[src/rtl/clip_controller.sv]
// clip_controller
// Two-clip sample recorder / player sequencer. It turns button edges and the
// audio sample strobe into write/read strobes for an external sample memory.
// The memory is split into two clips of 2^ADDR_W samples each, and the block
// remembers how many samples each clip holds.
//
// Ports
//   clock        system clock, rising edge
//   reset        asynchronous, active-low reset
//   record       synchronized record button level
//   play         synchronized play button level
//   clip_sel_wr  clip to record into (0 / 1)
//   clip_sel_r   clip to play back (0 / 1)
//   sample_tick  one-cycle strobe at the audio sample rate
//   mem_addr     {clip, sample index}; holds its value between strobes
//   mem_we       one-cycle write strobe (registered)
//   mem_re       one-cycle read strobe (registered)
//   recording    high while in RECORD (registered)
//   playing      high while in PLAY (registered)
//   done         one-cycle pulse when a clip ends by itself; it coincides
//                with the final mem_we / mem_re
//   dbg_state    current FSM state, for observation only
//
// Handshake: no valid/ready is used. Each sample_tick accepted in RECORD or
// PLAY produces exactly one strobe on the following cycle. Ticks seen in
// IDLE, or in the same cycle as a stopping button edge, are dropped.
module clip_controller #(
  parameter int ADDR_W = 14
) (
  input  logic              clock,
  input  logic              reset,
  input  logic              record,
  input  logic              play,
  input  logic              clip_sel_wr,
  input  logic              clip_sel_r,
  input  logic              sample_tick,
  output logic [ADDR_W:0]   mem_addr,
  output logic              mem_we,
  output logic              mem_re,
  output logic              recording,
  output logic              playing,
  output logic              done,
  output logic [1:0]        dbg_state
);

  localparam logic [1:0] S_IDLE   = 2'd0;
  localparam logic [1:0] S_RECORD = 2'd1;
  localparam logic [1:0] S_PLAY   = 2'd2;

  // A full clip holds 2^ADDR_W samples. The counter is one bit wider than the
  // sample index so that this full count fits in a length register.
  localparam logic [ADDR_W:0] CLIP_FULL = {1'b1, {ADDR_W{1'b0}}};
  localparam logic [ADDR_W:0] LAST_IDX  = {1'b0, {ADDR_W{1'b1}}};

  logic [1:0]      state;
  logic            clip;
  logic [ADDR_W:0] counter;
  logic [ADDR_W:0] len [2];
  logic            record_q;
  logic            play_q;
  logic            rec_edge;
  logic            play_edge;

  // The edge registers reset to 0. A button that is held through reset
  // release therefore registers as an edge on the first clock.
  assign rec_edge  = record & ~record_q;
  assign play_edge = play & ~play_q;
  assign dbg_state = state;

  always_ff @(posedge clock or negedge reset) begin
    if (!reset) begin
      state     <= S_IDLE;
      clip      <= 1'b0;
      counter   <= '0;
      len[0]    <= '0;
      len[1]    <= '0;
      record_q  <= 1'b0;
      play_q    <= 1'b0;
      mem_addr  <= '0;
      mem_we    <= 1'b0;
      mem_re    <= 1'b0;
      recording <= 1'b0;
      playing   <= 1'b0;
      done      <= 1'b0;
    end else begin
      record_q <= record;
      play_q   <= play;
      // Strobes default low, so each one lasts a single cycle.
      mem_we   <= 1'b0;
      mem_re   <= 1'b0;
      done     <= 1'b0;

      case (state)
        S_IDLE: begin
          // When both buttons have an edge in the same cycle, record wins.
          if (rec_edge) begin
            state     <= S_RECORD;
            clip      <= clip_sel_wr;
            counter   <= '0;
            recording <= 1'b1;
          end else if (play_edge && (len[clip_sel_r] != '0)) begin
            state   <= S_PLAY;
            clip    <= clip_sel_r;
            counter <= '0;
            playing <= 1'b1;
          end
        end

        S_RECORD: begin
          // A stop edge takes priority over a coincident tick. The sample
          // count is committed when recording stops, so the other clip's
          // length is never touched.
          if (rec_edge) begin
            len[clip] <= counter;
            state     <= S_IDLE;
            recording <= 1'b0;
          end else if (sample_tick) begin
            mem_we   <= 1'b1;
            mem_addr <= {clip, counter[ADDR_W-1:0]};
            counter  <= counter + 1'b1;
            // Writing the last slot of the clip ends recording. This keeps
            // the counter from wrapping into the start of the clip.
            if (counter == LAST_IDX) begin
              len[clip] <= CLIP_FULL;
              done      <= 1'b1;
              state     <= S_IDLE;
              recording <= 1'b0;
            end
          end
        end

        S_PLAY: begin
          if (play_edge) begin
            state   <= S_IDLE;
            playing <= 1'b0;
          end else if (sample_tick) begin
            mem_re   <= 1'b1;
            mem_addr <= {clip, counter[ADDR_W-1:0]};
            counter  <= counter + 1'b1;
            // PLAY is only entered with a nonzero length, so len-1 is valid.
            if (counter == (len[clip] - 1'b1)) begin
              done    <= 1'b1;
              state   <= S_IDLE;
              playing <= 1'b0;
            end
          end
        end

        default: begin
          state     <= S_IDLE;
          recording <= 1'b0;
          playing   <= 1'b0;
        end
      endcase
    end
  end

endmodule

[config.mk]
export PLATFORM = asap7
export DESIGN_NAME = clip_controller
export DESIGN_NICKNAME = d
export VERILOG_FILES = /design/src/rtl/clip_controller.sv
export SDC_FILE = /design/constraint.sdc
export NUM_CORES = 1
export LEC_CHECK = 0
export BUFFER_PORTS_ARGS = -buffer_cell BUFx2_ASAP7_75t_R
export CORE_ASPECT_RATIO = 1.75
export CORE_MARGIN = 2
export CORE_UTILIZATION = 66
export CORNER = TC
export DETAILED_ROUTE_END_ITERATION = 10
export PLACE_DENSITY = 0.95
export RECOVER_POWER = 50
export SYNTH_ARGS = -nofsm -noshare
export SYNTH_HDL_FRONTEND = slang
export SYNTH_SLANG_ARGS = --single-unit
[constraint.sdc]
# times in ps, capacitances in fF
create_clock -name clock -period 890 [get_ports clock]
set_clock_uncertainty 5 [all_clocks]
set_input_delay 222.5 -clock clock [delete_from_list [all_inputs] [get_ports clock]]
set_output_delay 222.5 -clock clock [all_outputs]
set_load 1 [all_outputs]
[asap7_excerpts/config.mk]
# From asap7/config.mk (excerpt)
# A value set with ?= is a default, which the design's own settings replace.
export DONT_USE_CELLS          = *x1p*_ASAP7* *xp*_ASAP7*
export DONT_USE_CELLS          += SDF* ICG*
export IO_PLACER_H             ?= M4
export IO_PLACER_V             ?= M5
export PLACE_DENSITY ?= 0.60
export MIN_ROUTING_LAYER       ?= M2
export MIN_CLK_ROUTING_LAYER   ?= M4
export MAX_ROUTING_LAYER       ?= M7
[asap7_excerpts/tech.lef]
# From asap7/lef/asap7_tech_1x_201209.lef (excerpt)
LAYER M1
  TYPE ROUTING ;
  DIRECTION VERTICAL ;
  PITCH 0.036 ;
  WIDTH 0.018 ;
END M1
LAYER M2
  TYPE ROUTING ;
  DIRECTION HORIZONTAL ;
  WIDTH 0.018 ;
  PITCH 0.045 0.036 ;
END M2
LAYER M3
  TYPE ROUTING ;
  DIRECTION VERTICAL ;
  PITCH 0.036 ;
  WIDTH 0.018 ;
END M3
LAYER M4
  TYPE ROUTING ;
  DIRECTION HORIZONTAL ;
  PITCH 0.048 ;
  WIDTH 0.024 ;
END M4
LAYER M5
  TYPE ROUTING ;
  DIRECTION VERTICAL ;
  PITCH 0.048 ;
  WIDTH 0.024 ;
END M5
LAYER M6
  TYPE ROUTING ;
  DIRECTION HORIZONTAL ;
  PITCH 0.064 ;
  WIDTH 0.032 ;
END M6
LAYER M7
  TYPE ROUTING ;
  DIRECTION VERTICAL ;
  PITCH 0.064 ;
  WIDTH 0.032 ;
  TYPE ROUTING ;
  DIRECTION VERTICAL ;
END M7
# From asap7/lef/asap7sc7p5t_28_R_1x_220121a.lef (excerpt)
SITE asap7sc7p5t
  CLASS CORE ;
  SIZE 0.054 BY 0.270 ;
END asap7sc7p5t
[asap7_excerpts/setRC.tcl]
# From asap7/setRC.tcl (excerpt)
# kohm/um and fF/um, for estimates until the routed wires are extracted.
set_layer_rc -layer M2 -resistance 4.62311E-02 -capacitance 1.84542E-01
set_layer_rc -layer M3 -resistance 3.63251E-02 -capacitance 1.53955E-01
set_layer_rc -layer M4 -resistance 2.03083E-02 -capacitance 1.89434E-01
set_layer_rc -layer M5 -resistance 1.93005E-02 -capacitance 1.71593E-01
set_layer_rc -layer M6 -resistance 1.18619E-02 -capacitance 1.76146E-01
set_layer_rc -layer M7 -resistance 1.25311E-02 -capacitance 1.47030E-01
set_wire_rc -signal -resistance 3.23151E-02 -capacitance 1.73323E-01
set_wire_rc -clock -resistance 5.13971E-02 -capacitance 1.44549E-01
[asap7_excerpts/cells.lib]
/* Excerpt of the cell library that the flow read, with its values unchanged. Cells: for some kinds
   of gate, the type with the most total area after synthesis (run 1). Some cells of the worst setup
   path after layout (run 1) are included. Some of that path's arcs have their delay table, with
   only the index points near the path's slews and loads. Where several tables fit an arc's edges,
   the slowest sets its delay; tables that set no delay on this path are left out. The other tables
   are samples, cut to their first index points. All files have the units and conditions of the
   first. Other cells, attributes and tables are omitted. */
/* asap7/lib/NLDM/asap7sc7p5t_AO_RVT_TT_nldm_211120.lib.gz */
library (asap7sc7p5t_AO_RVT_TT_nldm_211120) {
  delay_model : table_lookup;
  capacitive_load_unit (1,ff);
  leakage_power_unit : "1pW";
  time_unit : "1ps";
  voltage_unit : "1V";
  nom_temperature : 25;
  nom_voltage : 0.7;
  operating_conditions (PVT_0P7V_25C) {
    process : 1;
    temperature : 25;
    voltage : 0.7;
  }
  lu_table_template (delay_template_7x7_x1) {
    variable_1 : input_net_transition;
    variable_2 : total_output_net_capacitance;
  }
  cell (AO21x1_ASAP7_75t_R) {
    area : 0.08748;
    pin (Y) {
      direction : output;
      function : "(A1 * A2) + (B)";
      max_capacitance : 46.08;
      timing () {
        related_pin : "B";
        timing_sense : positive_unate;
        timing_type : combinational;
        when : "(!A1 * A2)";
        cell_fall (delay_template_7x7_x1) {
          index_1 ("5, 10, 20");
          index_2 ("0.72, 1.44");
          values ( \
            "20.81, 23.8612", \
            "22.0584, 25.1099", \
            "24.6174, 27.6486" \
          );
        }
      }
    }
    pin (A1) {
      direction : input;
      capacitance : 0.556025;
    }
    pin (A2) {
      direction : input;
      capacitance : 0.57002;
    }
    pin (B) {
      direction : input;
      capacitance : 0.570737;
    }
  }
}
/* asap7/lib/NLDM/asap7sc7p5t_INVBUF_RVT_TT_nldm_220122.lib.gz */
library (asap7sc7p5t_INVBUF_RVT_TT_nldm_211120) {
  lu_table_template (delay_template_7x7_x1) {
    variable_1 : input_net_transition;
    variable_2 : total_output_net_capacitance;
  }
  cell (BUFx2_ASAP7_75t_R) {
    area : 0.0729;
    pin (Y) {
      direction : output;
      function : "A";
      max_capacitance : 92.16;
      timing () {
        related_pin : "A";
        timing_sense : positive_unate;
        timing_type : combinational;
        cell_fall (delay_template_7x7_x1) {
          index_1 ("5, 10");
          index_2 ("1.44, 2.88, 5.76");
          values ( \
            "18.469, 21.5177, 26.7805", \
            "20.1543, 23.2247, 28.4881" \
          );
        }
      }
    }
    pin (A) {
      direction : input;
      capacitance : 0.534279;
    }
  }
}
/* asap7/lib/NLDM/asap7sc7p5t_OA_RVT_TT_nldm_211120.lib.gz */
library (asap7sc7p5t_OA_RVT_TT_nldm_211120) {
  lu_table_template (delay_template_7x7_x1) {
    variable_1 : input_net_transition;
    variable_2 : total_output_net_capacitance;
  }
  power_lut_template (power_template_7x7_x1) {
    variable_1 : input_transition_time;
    variable_2 : total_output_net_capacitance;
  }
  cell (OA211x2_ASAP7_75t_R) {
    area : 0.11664;
    pin (Y) {
      direction : output;
      function : "(A1 * B * C) + (A2 * B * C)";
      max_capacitance : 92.16;
      timing () {
        related_pin : "B";
        timing_sense : positive_unate;
        timing_type : combinational;
        when : "(A1 * A2 * C)";
        cell_fall (delay_template_7x7_x1) {
          index_1 ("80, 160");
          index_2 ("1.44, 2.88, 5.76");
          values ( \
            "61.6576, 65.7377, 72.195", \
            "82.877, 87.5061, 94.5731" \
          );
        }
      }
    }
    pin (A1) {
      direction : input;
      capacitance : 0.488092;
    }
    pin (A2) {
      direction : input;
      capacitance : 0.516908;
    }
    pin (B) {
      direction : input;
      capacitance : 0.393812;
    }
    pin (C) {
      direction : input;
      capacitance : 0.404454;
    }
  }
  cell (OAI21x1_ASAP7_75t_R) {
    area : 0.11664;
    leakage_power () {
      value : 140.085;
    }
    pin (Y) {
      direction : output;
      function : "(!A1 * !A2) + (!B)";
      max_capacitance : 46.08;
      internal_power () {
        related_pin : "B";
        when : "(!A1 * A2)";
        rise_power (power_template_7x7_x1) {
          index_1 ("5, 10, 20");
          index_2 ("0.72, 1.44");
          values ( \
            "0.340016, 0.343668", \
            "0.330112, 0.336726", \
            "0.325808, 0.327741" \
          );
        }
      }
    }
    pin (A1) {
      direction : input;
      capacitance : 1.1124;
    }
    pin (A2) {
      direction : input;
      capacitance : 0.952497;
    }
    pin (B) {
      direction : input;
      capacitance : 1.25069;
    }
  }
}
/* asap7/lib/NLDM/asap7sc7p5t_SEQ_RVT_TT_nldm_220123.lib */
library (asap7sc7p5t_SEQ_RVT_TT_nldm_220123) {
  power_lut_template (passive_power_template_7x1) {
    variable_1 : input_transition_time;
  }
  cell (DFFASRHQNx1_ASAP7_75t_R) {
    area : 0.37908;
    leakage_power () {
      value : 288.555;
    }
    pin (QN) {
      direction : output;
      function : "IQN";
      max_capacitance : 46.08;
    }
    pin (CLK) {
      direction : input;
      capacitance : 0.462899;
      internal_power () {
        when : "(!D * !RESETN * !SETN * !QN)";
        rise_power (passive_power_template_7x1) {
          index_1 ("5, 10");
          values ( \
            "0.267014, 0.264108" \
          );
        }
      }
    }
    pin (D) {
      direction : input;
      capacitance : 0.561679;
    }
    pin (RESETN) {
      direction : input;
      capacitance : 0.73979;
    }
    pin (SETN) {
      direction : input;
      capacitance : 1.07945;
    }
    ff (IQN,IQNN) {
      clear : "!SETN";
      clocked_on : "CLK";
      next_state : "!D";
      preset : "!RESETN";
    }
  }
}
/* asap7/lib/NLDM/asap7sc7p5t_SIMPLE_RVT_TT_nldm_211120.lib.gz */
library (asap7sc7p5t_SIMPLE_RVT_TT_nldm_211120) {
  lu_table_template (delay_template_7x7_x1) {
    variable_1 : input_net_transition;
    variable_2 : total_output_net_capacitance;
  }
  cell (NAND2x1_ASAP7_75t_R) {
    area : 0.08748;
    pin (Y) {
      direction : output;
      function : "(!A) + (!B)";
      max_capacitance : 46.08;
      timing () {
        related_pin : "B";
        timing_sense : negative_unate;
        timing_type : combinational;
        cell_rise (delay_template_7x7_x1) {
          index_1 ("5, 10, 20, 40");
          index_2 ("0.72, 1.44");
          values ( \
            "8.419, 11.4826", \
            "10.162, 13.1686", \
            "13.3084, 16.7799", \
            "17.7759, 22.5123" \
          );
        }
      }
    }
    pin (A) {
      direction : input;
      capacitance : 0.990183;
    }
    pin (B) {
      direction : input;
      capacitance : 0.990331;
    }
  }
  cell (NOR2x1_ASAP7_75t_R) {
    area : 0.08748;
    pin (Y) {
      direction : output;
      function : "(!A * !B)";
      max_capacitance : 46.08;
      timing () {
        related_pin : "B";
        timing_sense : negative_unate;
        timing_type : combinational;
        cell_fall (delay_template_7x7_x1) {
          index_1 ("20, 40, 80");
          index_2 ("2.88, 5.76");
          values ( \
            "19.867, 29.299", \
            "26.2043, 36.3938", \
            "35.1044, 48.7026" \
          );
        }
      }
    }
    pin (A) {
      direction : input;
      capacitance : 1.00136;
    }
    pin (B) {
      direction : input;
      capacitance : 1.01718;
    }
  }
  cell (OR3x1_ASAP7_75t_R) {
    area : 0.08748;
    leakage_power () {
      value : 98.7865;
    }
    pin (Y) {
      direction : output;
      function : "(A) + (B) + (C)";
      max_capacitance : 46.08;
      timing () {
        related_pin : "C";
        timing_sense : positive_unate;
        timing_type : combinational;
        cell_fall (delay_template_7x7_x1) {
          index_1 ("20, 40, 80");
          index_2 ("2.88, 5.76, 11.52");
          values ( \
            "40.6799, 50.9759, 70.111", \
            "44.4442, 54.7112, 73.8859", \
            "50.0861, 60.5315, 79.814" \
          );
        }
      }
    }
    pin (A) {
      direction : input;
      capacitance : 0.591509;
    }
    pin (B) {
      direction : input;
      capacitance : 0.553062;
    }
    pin (C) {
      direction : input;
      capacitance : 0.553348;
    }
  }
}
# --- Word-level counts from Yosys, hierarchy flattened ---
# Cells that the tools add are included.
op_classes:
  addsub: 2
  n_bitwise: 11
  magnitude_cmp: 3
  n_reduce_logical: 16
  n_mux: 56
  n_eq_ne: 14
ops:
  columns: ["cell", "n"]
  rows:
  - ["15-bit two-way mux", 15]
  - ["30-bit two-way mux", 3]
  - ["15-bit one-hot mux with 3 select lines", 1]
  - ["30-bit bitwise mux", 1]
  - ["15-bit one-hot mux with 2 select lines", 1]
  - ["28-bit bitwise AND", 1]
  - ["28-bit NOT", 1]
  - ["1-bit two-way mux", 22]
  - ["2-bit two-way mux", 8]
  - ["15-bit by 1-bit adder with 15-bit output, second input constant", 1]
  - ["15-bit demux with 1-bit select", 1]
  - ["15-bit by 14-bit equality test with 1-bit output, second input constant", 1]
  - ["15-bit equality test", 1]
  - ["3-bit != test, second input constant", 5]
  - ["15-bit nonzero test", 1]
  - ["15-bit by 1-bit subtractor with 15-bit output, second input constant", 1]
  - ["2-bit != test, second input constant", 5]
  - ["5-bit AND reduction", 2]
  - ["4-bit AND reduction", 2]
  - ["2-bit nonzero test", 4]
  - ["1-bit one-hot mux with 3 select lines", 2]
  - ["2-bit one-hot mux with 3 select lines", 1]
  - ["3-bit AND reduction", 2]
  - ["2-bit >= comparator, second input constant", 2]
  - ["other kinds (12)", 18]
totals:
  register_bits: 70
  inputBits: 7
  output_inout_bits: 22
  wordCells: 115

# --- Longest topological paths before layout ---
# Gate-level depths: netlist (run 1).
logic_depth:
  depth_word: 10
  mapped_depth: 11
  mapped_depth_nobuf: 9

# --- Least setup slack after synthesis (run 1) ---
# Ideal clock, no wire load.
synth_timing:
  path_type: "input-to-reg"
  start: "input port record"
  end: "register counter[8]"
  setup_time_ps: 18.8
  arrival_ps: 491.8
  path_stages: 9
  slack_ps: 374.4
  path_buffers: 2
  required_time_ps: 866.2
  path_cell_list: "NAND2x1 > AND3x1 > BUFx2 > NOR2x1 > AO22x1 > BUFx2 > OR4x1 > XOR2x2 > AND2x2"
synth_between:
  elab_chain_len: 3
  elab_cells_between_ends: 6
  classes_between: "eq/ne (2); mux (2); bitwise (1); reduce/logical (1)"
synth_rtl:
  columns: ["element", "line_no", "text"]
  rows:
  - ["from (decl)", "32", "input logic record,"]
  - ["1-bit bitwise AND (*)", "66", "assign rec_edge = record & ~record_q;"]
  - ["3-bit != test (no line), or another cell as far along", null, null]
  - ["4-bit AND reduction (no line) / 15-bit one-hot mux with 3 select lines (equally long branches)", null, null]
  - ["to (signal assigned)", "120", "counter <= counter + 1'b1;"]
  - ["to (signal assigned)", "139", "counter <= counter + 1'b1;"]
  - ["to (decl)", "57", "logic [ADDR_W:0] counter;"]
# Mark *: on every way between the ends. The rest lies on a longest branch, timed or not.
# A chain may end at the register's enable or synchronous reset.

# --- Final worst setup path (run 1) ---
layout_timing:
  start: "input port record"
  end: "register counter[14]"
# The elaborated chain is that of the path after synthesis.

# --- Use of the excerpt's cells after synthesis (run 1) ---
synth_cells_by_type:
  columns: ["cell_type", "n", "total_area_um2"]
  rows:
  - ["DFFASRHQNx1", 70, 26.536]
  - ["OAI21x1", 34, 3.966]
  - ["OR3x1", 40, 3.499]
  - ["AO21x1", 30, 2.624]
  - ["NAND2x1", 28, 2.449]
  - ["BUFx2", 24, 1.750]
  - ["OA211x2", 5, 0.583]
  - ["NOR2x1", 6, 0.525]
  - ["other types (25)", 174, 17.613]
  - ["total", 411, 59.545]

# --- Cell delays on the worst setup path of the routed design (run 1) ---
# Loads are pin plus wire capacitance. Wire resistance can move a delay away from a plain table lookup.
layout_launch:
  path_type: "input-to-reg"
  port_arrival_ps: 222.5
layout_path_arcs:
  columns: ["cell_type", "arc", "edge_in_out", "wire_delay_in_ps", "input_slew_ps", "fanout", "output_load_fF", "arc_delay_ps"]
  rows:
  - ["BUFx2", "A->Y", "fall->fall", 0.1, 0.3, 4, 2.77, 19.6]
  - ["NAND2x1", "B->Y", "fall->rise", 0.1, 14.2, 1, 0.62, 11.0]
  - ["BUFx2", "A->Y", "rise->rise", 0.0, 18.7, 33, 24.00, 62.0]
  - ["AND3x1", "B->Y", "rise->rise", 3.3, 119.9, 9, 6.52, 65.6]
  - ["NOR2x1", "B->Y", "rise->fall", 0.5, 65.4, 6, 4.67, 39.1]
  - ["AO22x1", "A1->Y", "fall->fall", 0.7, 49.4, 13, 10.19, 68.3]
  - ["OR3x1", "C->Y", "fall->fall", 1.5, 79.1, 15, 10.75, 76.2]
  - ["OA211x2", "B->Y", "fall->fall", 0.2, 83.7, 1, 0.64, 60.4]
  - ["AO21x1", "B->Y", "fall->fall", 0.0, 14.3, 1, 0.64, 22.8]
layout_path_end:
  arrival_ps: 654.1
  required_time_ps: 941.8
  slack_ps: 287.7

==> results.sh, run 1 <==
export IMPL_setup_ws_ps=287.7
export IMPL_cp_arrival_ps=654
export IMPL_reg2regPathDepth=9
export IMPL_cts_setup_buffers=0
export IMPL_drive_above_1_share=0.2611
export IMPL_synthAdderAreaFrac=0
export IMPL_hold_depth=1
export IMPL_drtIter0Drc=116
export IMPL_netlist_instances=411
export IMPL_ys_types=33
export IMPL_rows=45
export IMPL_synth_async_reset_ratio=1.000
export IMPL_postSynthAreaPerCell_sq_um=0.1449
export IMPL_syn2layout_area_growth_pct=12.00
export IMPL_clk_pin_slew_ps=23
export IMPL_total_power_uw=456.7
export IMPL_coreArea_sq_um=86.61
export IMPL_place_congestion=0.5264
export IMPL_tightest_slew_ps=295.7
export IMPL_cpPeakStageDelay_ps=76
export IMPL_grt_pass1_wl_um=1780
export IMPL_worstSetupEndpointType="flip-flop"
export IMPL_power_density_nw_per_um2=6848
export IMPL_final_nets=496
export IMPL_ys_seq_area_frac=0.4456
export IMPL_finalCritPeriodShare=0.6767
export IMPL_maxSlewHeadroom=0.07602
export IMPL_via_per_inst=6.950
export IMPL_htree_levels=3
export IMPL_synthSimpleGateAreaFrac=0.2343
export IMPL_synth_comb_area_leader="simple AND/OR/NAND/NOR gates"
export IMPL_cp_cell_sequence="BUFx2 -> NAND2x1 -> BUFx2 -> AND3x1 -> NOR2x1 -> AO22x1 -> OR3x1 -> OA211x2 -> AO21x1"
export IMPL_cts_sinks=70
export IMPL_cts_hold_buf=0
export IMPL_crit_slowest_cell="OR3x1"
export IMPL_drv_slew=0
export IMPL_die_h_um=16.57
export IMPL_critPathMaxFanout=33
export IMPL_min_path_type="reg2reg"
export IMPL_clock_path_buffers=2
export IMPL_vias=4059
export IMPL_dieArea_sq_um=185.2
export IMPL_cp_common_cell="BUFx2"
export IMPL_cts_tree="built"
export IMPL_drv_cap=0
export IMPL_startpoint_type="input port"
export IMPL_total_leakage_power_uw=0.04402
export IMPL_rsz0062_at_grt="false"
export IMPL_ys_ff_latch=70
export IMPL_synth_compound_area_frac=0.1949
export IMPL_grt_max_degree=71
export IMPL_detail_route_wl_per_cell_um=1.880
export IMPL_synth_xor_area_frac=0.05926
export IMPL_ant_nets=0
export IMPL_drc=0
export IMPL_root_buffer="BUFx4"
export IMPL_die_w_um=11.18
export IMPL_setup_violations_final=0
export IMPL_place_ws_ps=248.0
export IMPL_post_dp_hpwl_um=835.7
export IMPL_grt_pass1_vias=3652
export IMPL_hold_violations=0
export IMPL_final_util=0.7700
export IMPL_grtUsageTotal=0.07292
export IMPL_outcome="finished clean"
export IMPL_setup_tns_final_ps=0
export IMPL_fmax_mhz=1660
export IMPL_critPathKind="in2reg"
export IMPL_wl_um=1098
export IMPL_numPortBuffers=28
export IMPL_diodes=0
export IMPL_ys_flop_type="DFFASRHQNx1"
export IMPL_period_minus_slack_ps=602.3
export IMPL_io_pins=29
export IMPL_post_cts_resized=0
export IMPL_start_util=0.6875
export IMPL_clock_latency_ps=63
export IMPL_grt_overflow_total=0
export IMPL_dr_pass1_iters=4
export IMPL_vdd_drop_max_mv=1.436
export IMPL_yosys_warnings=1
export IMPL_worstPathRequired_ps=942
export IMPL_syn_area_sq_um=59.55
export IMPL_cts_made_buffers=9
Yosys cell counts (all sizes together), types with 2 or more instances:
| master | number | area share |
|---|---|---|
| AND4 | 7 | 0.012 |
| INV | 28 | 0.021 |
| XNOR2 | 14 | 0.038 |
| OAI22 | 3 | 0.0073 |
| AND2 | 29 | 0.043 |
| OAI21 | 34 | 0.067 |
| NOR2 | 7 | 0.011 |
| OA211 | 5 | 0.0098 |
| DFFASRHQN | 70 | 0.45 |
| OA21 | 19 | 0.033 |
| NOR3 | 2 | 0.0054 |
| BUF | 32 | 0.045 |
| AO32 | 2 | 0.0039 |
| NAND2 | 28 | 0.041 |
| OR4 | 6 | 0.011 |
| OR2 | 3 | 0.0044 |
| AND3 | 20 | 0.029 |
| AO21 | 30 | 0.044 |
| AOI21 | 10 | 0.020 |
| XOR2 | 8 | 0.022 |
| OR3 | 40 | 0.059 |
| AND5 | 8 | 0.016 |
layout make-up:
| class | count | area, sq um |
|---|---|---|
| Sequential cell | 70 | 26.54 |
| Multi-Input combinational cell | 280 | 29.09 |
| Tap cell | 90 | 2.624 |
| Timing Repair Buffer | 30 | 2.187 |
| Clock buffer | 13 | 1.706 |
| Inverter | 28 | 1.225 |
| Tie cell | 70 | 3.062 |
| Clock inverter | 3 | 0.2624 |
| Fill cell | 387 | 19.92 |
placed cells by master (no fill, tap or decap), types with 5 or more instances in the layout:
master       synthesis  layout
OA21x2              19      19
NAND2x1             28      28
TIEHIx1              1      70
AND4x1               7       7
AOI21x1             10      10
OR3x1               40      40
AND5x1               8       8
BUFx4                0       9
BUFx2               24      30
OAI21x1             34      34
DFFASRHQNx1         70      70
XNOR2x2             14      14
OA211x2              5       5
XOR2x2               8       8
AO21x1              30      30
INVx1               28      28
NOR2x1               6       6
AND3x1              20      20
AND2x2              29      29
final timing paths:
kind | endpoint | start | slack [ps]
max | counter[14]$_DFFE_PN0P_ | record | 288
min | len[20]$_DFFE_PN0P_ | len[20]$_DFFE_PN0P_ | 53
max reg2reg | done$_DFF_PN0_ | clip$_DFFE_PN0P_ | 342
min reg2reg | len[20]$_DFFE_PN0P_ | len[20]$_DFFE_PN0P_ | 53
max in group asynchronous | len[4]$_DFFE_PN0P_ | reset | 594
min in group asynchronous | mem_re$_DFF_PN0_ | reset | 232
registers in the layout (all words and copies together) (netlist names):
signal,flops
counter,15
playing,1
mem_re,1
recording,1
done,1
mem_addr,15
len,30
play_q,1
record_q,1
mem_we,1
dbg_state,2
clip,1
kinds of logic (layout without fill, tap and decap cells):
logic type	after synthesis	in the layout
compound gates	107	107
xor+xnor	22	22
buf+inv	60	74
flops	70	70
other cells	1	70
simple gates	151	151
power breakdown:
group / internal [uW] / switching, uW
Clock: 37.5 / 33.1
Combinational: 107 / 100
Sequential: 138 / 40.2
Total: 283 / 173
routing by layer:
metal	wire [um]	track usage	vias to the layer above
M1	-	-	1498
M2	352	0.1473	2253
M3	627	0.1645	272
M4	93	0.01721	36
M5	24	0.02119	0
M6	0	0	0
M7	0	0	-
per-stage QoR:
step                      std cells  area (sq um)  hold slack [ps]
after detailed placement        568         64.75            53.53
final                           584         66.69            52.85
after global routing            584         66.69            55.52
after global placement          568         64.75            52.62
after CTS                       584         66.72            52.85
after floorplan                 480         62.56            50.87
critical path, delay by kind of cell:
kind | cells | cell delay [ps]
simple gates | 4 | 192
compound gates | 3 | 151
buf+inv | 2 | 82
(Power assumes the default switching activity.)
==> inputs of run 2 (changes only) <==
--- a/config.mk
+++ b/config.mk
@@ -8,10 +8,10 @@
 export BUFFER_PORTS_ARGS = -buffer_cell BUFx2_ASAP7_75t_R
 export CORE_ASPECT_RATIO = 1.75
 export CORE_MARGIN = 2
-export CORE_UTILIZATION = 66
+export CORE_UTILIZATION = 61
 export CORNER = TC
 export DETAILED_ROUTE_END_ITERATION = 10
-export PLACE_DENSITY = 0.95
+export PLACE_DENSITY = 0.89
 export RECOVER_POWER = 50
 export SYNTH_ARGS = -nofsm -noshare
 export SYNTH_HDL_FRONTEND = slang
==> constraint.sdc (replaced) <==
# times in ps, capacitances in fF
create_clock -name clock -period 555 [get_ports clock]
set_clock_uncertainty 5 [all_clocks]
set_input_delay 138.75 -clock clock [delete_from_list [all_inputs] [get_ports clock]]
set_output_delay 138.75 -clock clock [all_outputs]
set_load 1 [all_outputs]
==> results.sh, run 2 (synthesis results as in run 1) <==
export IMPL_drv_cap=0
export IMPL_largest_register_ffs=30
export IMPL_grtUsageTotal=0.07923
export IMPL_dr_pass1_iters=4
export IMPL_min_path_type="reg2reg"
export IMPL_grt_max_degree=60
export IMPL_clk_pin_slew_ps=21
export IMPL_finalCritPeriodShare=0.8558
export IMPL_place_area_sq_um=65.92
export IMPL_coreArea_sq_um=93.88
export IMPL_cts_sinks=70
export IMPL_drtIter0Drc=109
export IMPL_die_h_um=17.07
export IMPL_layout_common_cells="70 x DFFASRHQNx1, 70 x TIEHIx1, 40 x OR3x1"
export IMPL_total_leakage_power_uw=0.04558
export IMPL_fillers=473
export IMPL_drive_above_1_share=0.2744
export IMPL_vdd_drop_max_mv=2.772
export IMPL_numPortBuffers=28
export IMPL_cts_made_buffers=9
export IMPL_critPathKind="reg2reg"
export IMPL_cp_arrival_ps=527
export IMPL_die_w_um=11.47
export IMPL_place_ws_ps=54.87
export IMPL_startpoint_type="flip-flop"
export IMPL_detail_route_wl_per_cell_um=2.079
export IMPL_rows=47
export IMPL_worstPathRequired_ps=607
export IMPL_layout_top_registers="len (30), counter (15), mem_addr (15)"
export IMPL_io_pins=29
export IMPL_setup_violations_final=0
export IMPL_vias=4170
export IMPL_outcome="finished clean"
export IMPL_clock_latency_ps=64
export IMPL_root_buffer="BUFx4"
export IMPL_cts_hold_buf=0
export IMPL_final_area_sq_um=67.56
export IMPL_cts_tree="built"
export IMPL_post_cts_resized=0
export IMPL_reg2regPathDepth=8
export IMPL_grt_overflow_total=0
export IMPL_worstSetupEndpointType="flip-flop"
export IMPL_power_density_nw_per_um2=10970
export IMPL_syn2layout_area_growth_pct=13.47
export IMPL_cts_setup_buffers=0
export IMPL_regArea_sq_um=26.54
export IMPL_period_minus_slack_ps=475.0
export IMPL_cp_cell_sequence="INVx1 -> AND2x2 -> AND3x1 -> NOR2x1 -> AO22x1 -> OR3x1 -> OA211x2 -> AO21x1"
export IMPL_grt_pass1_vias=3981
export IMPL_final_nets=508
export IMPL_diodes=0
export IMPL_setup_tns_final_ps=0
export IMPL_tightest_slew_ps=263.1
export IMPL_place_congestion=0.6188
export IMPL_via_per_inst=6.985
export IMPL_dieArea_sq_um=195.7
export IMPL_htree_levels=3
export IMPL_clock_path_buffers=2
export IMPL_ant_nets=0
export IMPL_critPathMaxFanout=15
export IMPL_maxSlewHeadroom=0.1777
export IMPL_post_dp_hpwl_um=954.8
export IMPL_hold_depth=1
export IMPL_crit_slowest_cell="DFFASRHQNx1"
export IMPL_start_util=0.6343
export IMPL_rsz0062_at_grt="false"
export IMPL_largest_register="len"
export IMPL_drc=0
export IMPL_wl_um=1241
export IMPL_drv_slew=0
export IMPL_hold_violations=0
export IMPL_setup_ws_ps=80.03
export IMPL_fmax_mhz=2105
export IMPL_multiInputGateArea_sq_um=29.09
export IMPL_cpPeakStageDelay_ps=92
export IMPL_grt_pass1_wl_um=1983
run 2: cell types whose count changed in the layout (fill, tap and decap cells not counted):
cell	delta
INVx4	-1
BUFx8	+1
INVx5	-1
BUFx10	-1
INVx3	-1
BUFx3	+12
run 2: worst paths after layout:
| path | end | start | slack, ps |
|---|---|---|---|
| worst max register to register | counter[14]$_DFFE_PN0P_ | dbg_state[0]$_DFFE_PN0P_ | 80 |
| worst max-delay path | counter[14]$_DFFE_PN0P_ | dbg_state[0]$_DFFE_PN0P_ | 80 |
| max in group asynchronous | counter[8]$_DFFE_PN0P_ | reset | 287 |
| worst min register to register | len[2]$_DFFE_PN0P_ | len[2]$_DFFE_PN0P_ | 55 |
| min in group asynchronous | len[10]$_DFFE_PN0P_ | reset | 119 |
| worst min-delay path | len[2]$_DFFE_PN0P_ | len[2]$_DFFE_PN0P_ | 55 |
run 2: layer usage:
| layer | part of all wire | up-vias | global-route usage | routed length [um] |
|---|---|---|---|---|
| M1 | - | 1519 | - | - |
| M2 | 0.30 | 2298 | 0.1436 | 369 |
| M3 | 0.56 | 318 | 0.1837 | 696 |
| M4 | 0.099 | 35 | 0.02341 | 123 |
| M5 | 0.042 | 0 | 0.03141 | 52 |
| M6 | 0 | 0 | 0 | 0 |
| M7 | 0 | - | 0 | 0 |
run 2: stage by stage:
stage | hold WS (ps) | std cells | power (uW) | util
2_1_floorplan | 50.87 | 480 | 571.7 | -
3_3_place_gp | 53.94 | 584 | 630.1 | 0.7021
3_5_place_dp | 54.93 | 584 | 637.5 | 0.7021
4_1_cts | 54.46 | 597 | 739.5 | 0.7200
5_1_grt | 55.89 | 597 | 765.6 | 0.7197
6_report | 54.79 | 597 | 740.9 | 0.7197
run 2: final cells by class:
| class | count | share of cell area |
|---|---|---|
| Clock buffer | 13 | 0.02482 |
| Tie cell | 70 | 0.04532 |
| Tap cell | 94 | 0.04057 |
| Timing Repair Buffer | 42 | 0.04791 |
| Sequential cell | 70 | 0.3927 |
| Inverter | 28 | 0.01813 |
| Multi-Input combinational cell | 280 | 0.4305 |
run 2: report_power, final:
| part | internal (uW) | switching (uW) |
|---|---|---|
| sequential | 222 | 53.2 |
| combinational | 179 | 182 |
| clock | 56.1 | 48.8 |
| total | 457 | 284 |
run 2: worst max-delay path, delay by kind of cell, from the launching register on:
family	cells	cell delay, ps
simple gates	4	195
flops	1	92
buf+inv	1	24
compound gates	3	150
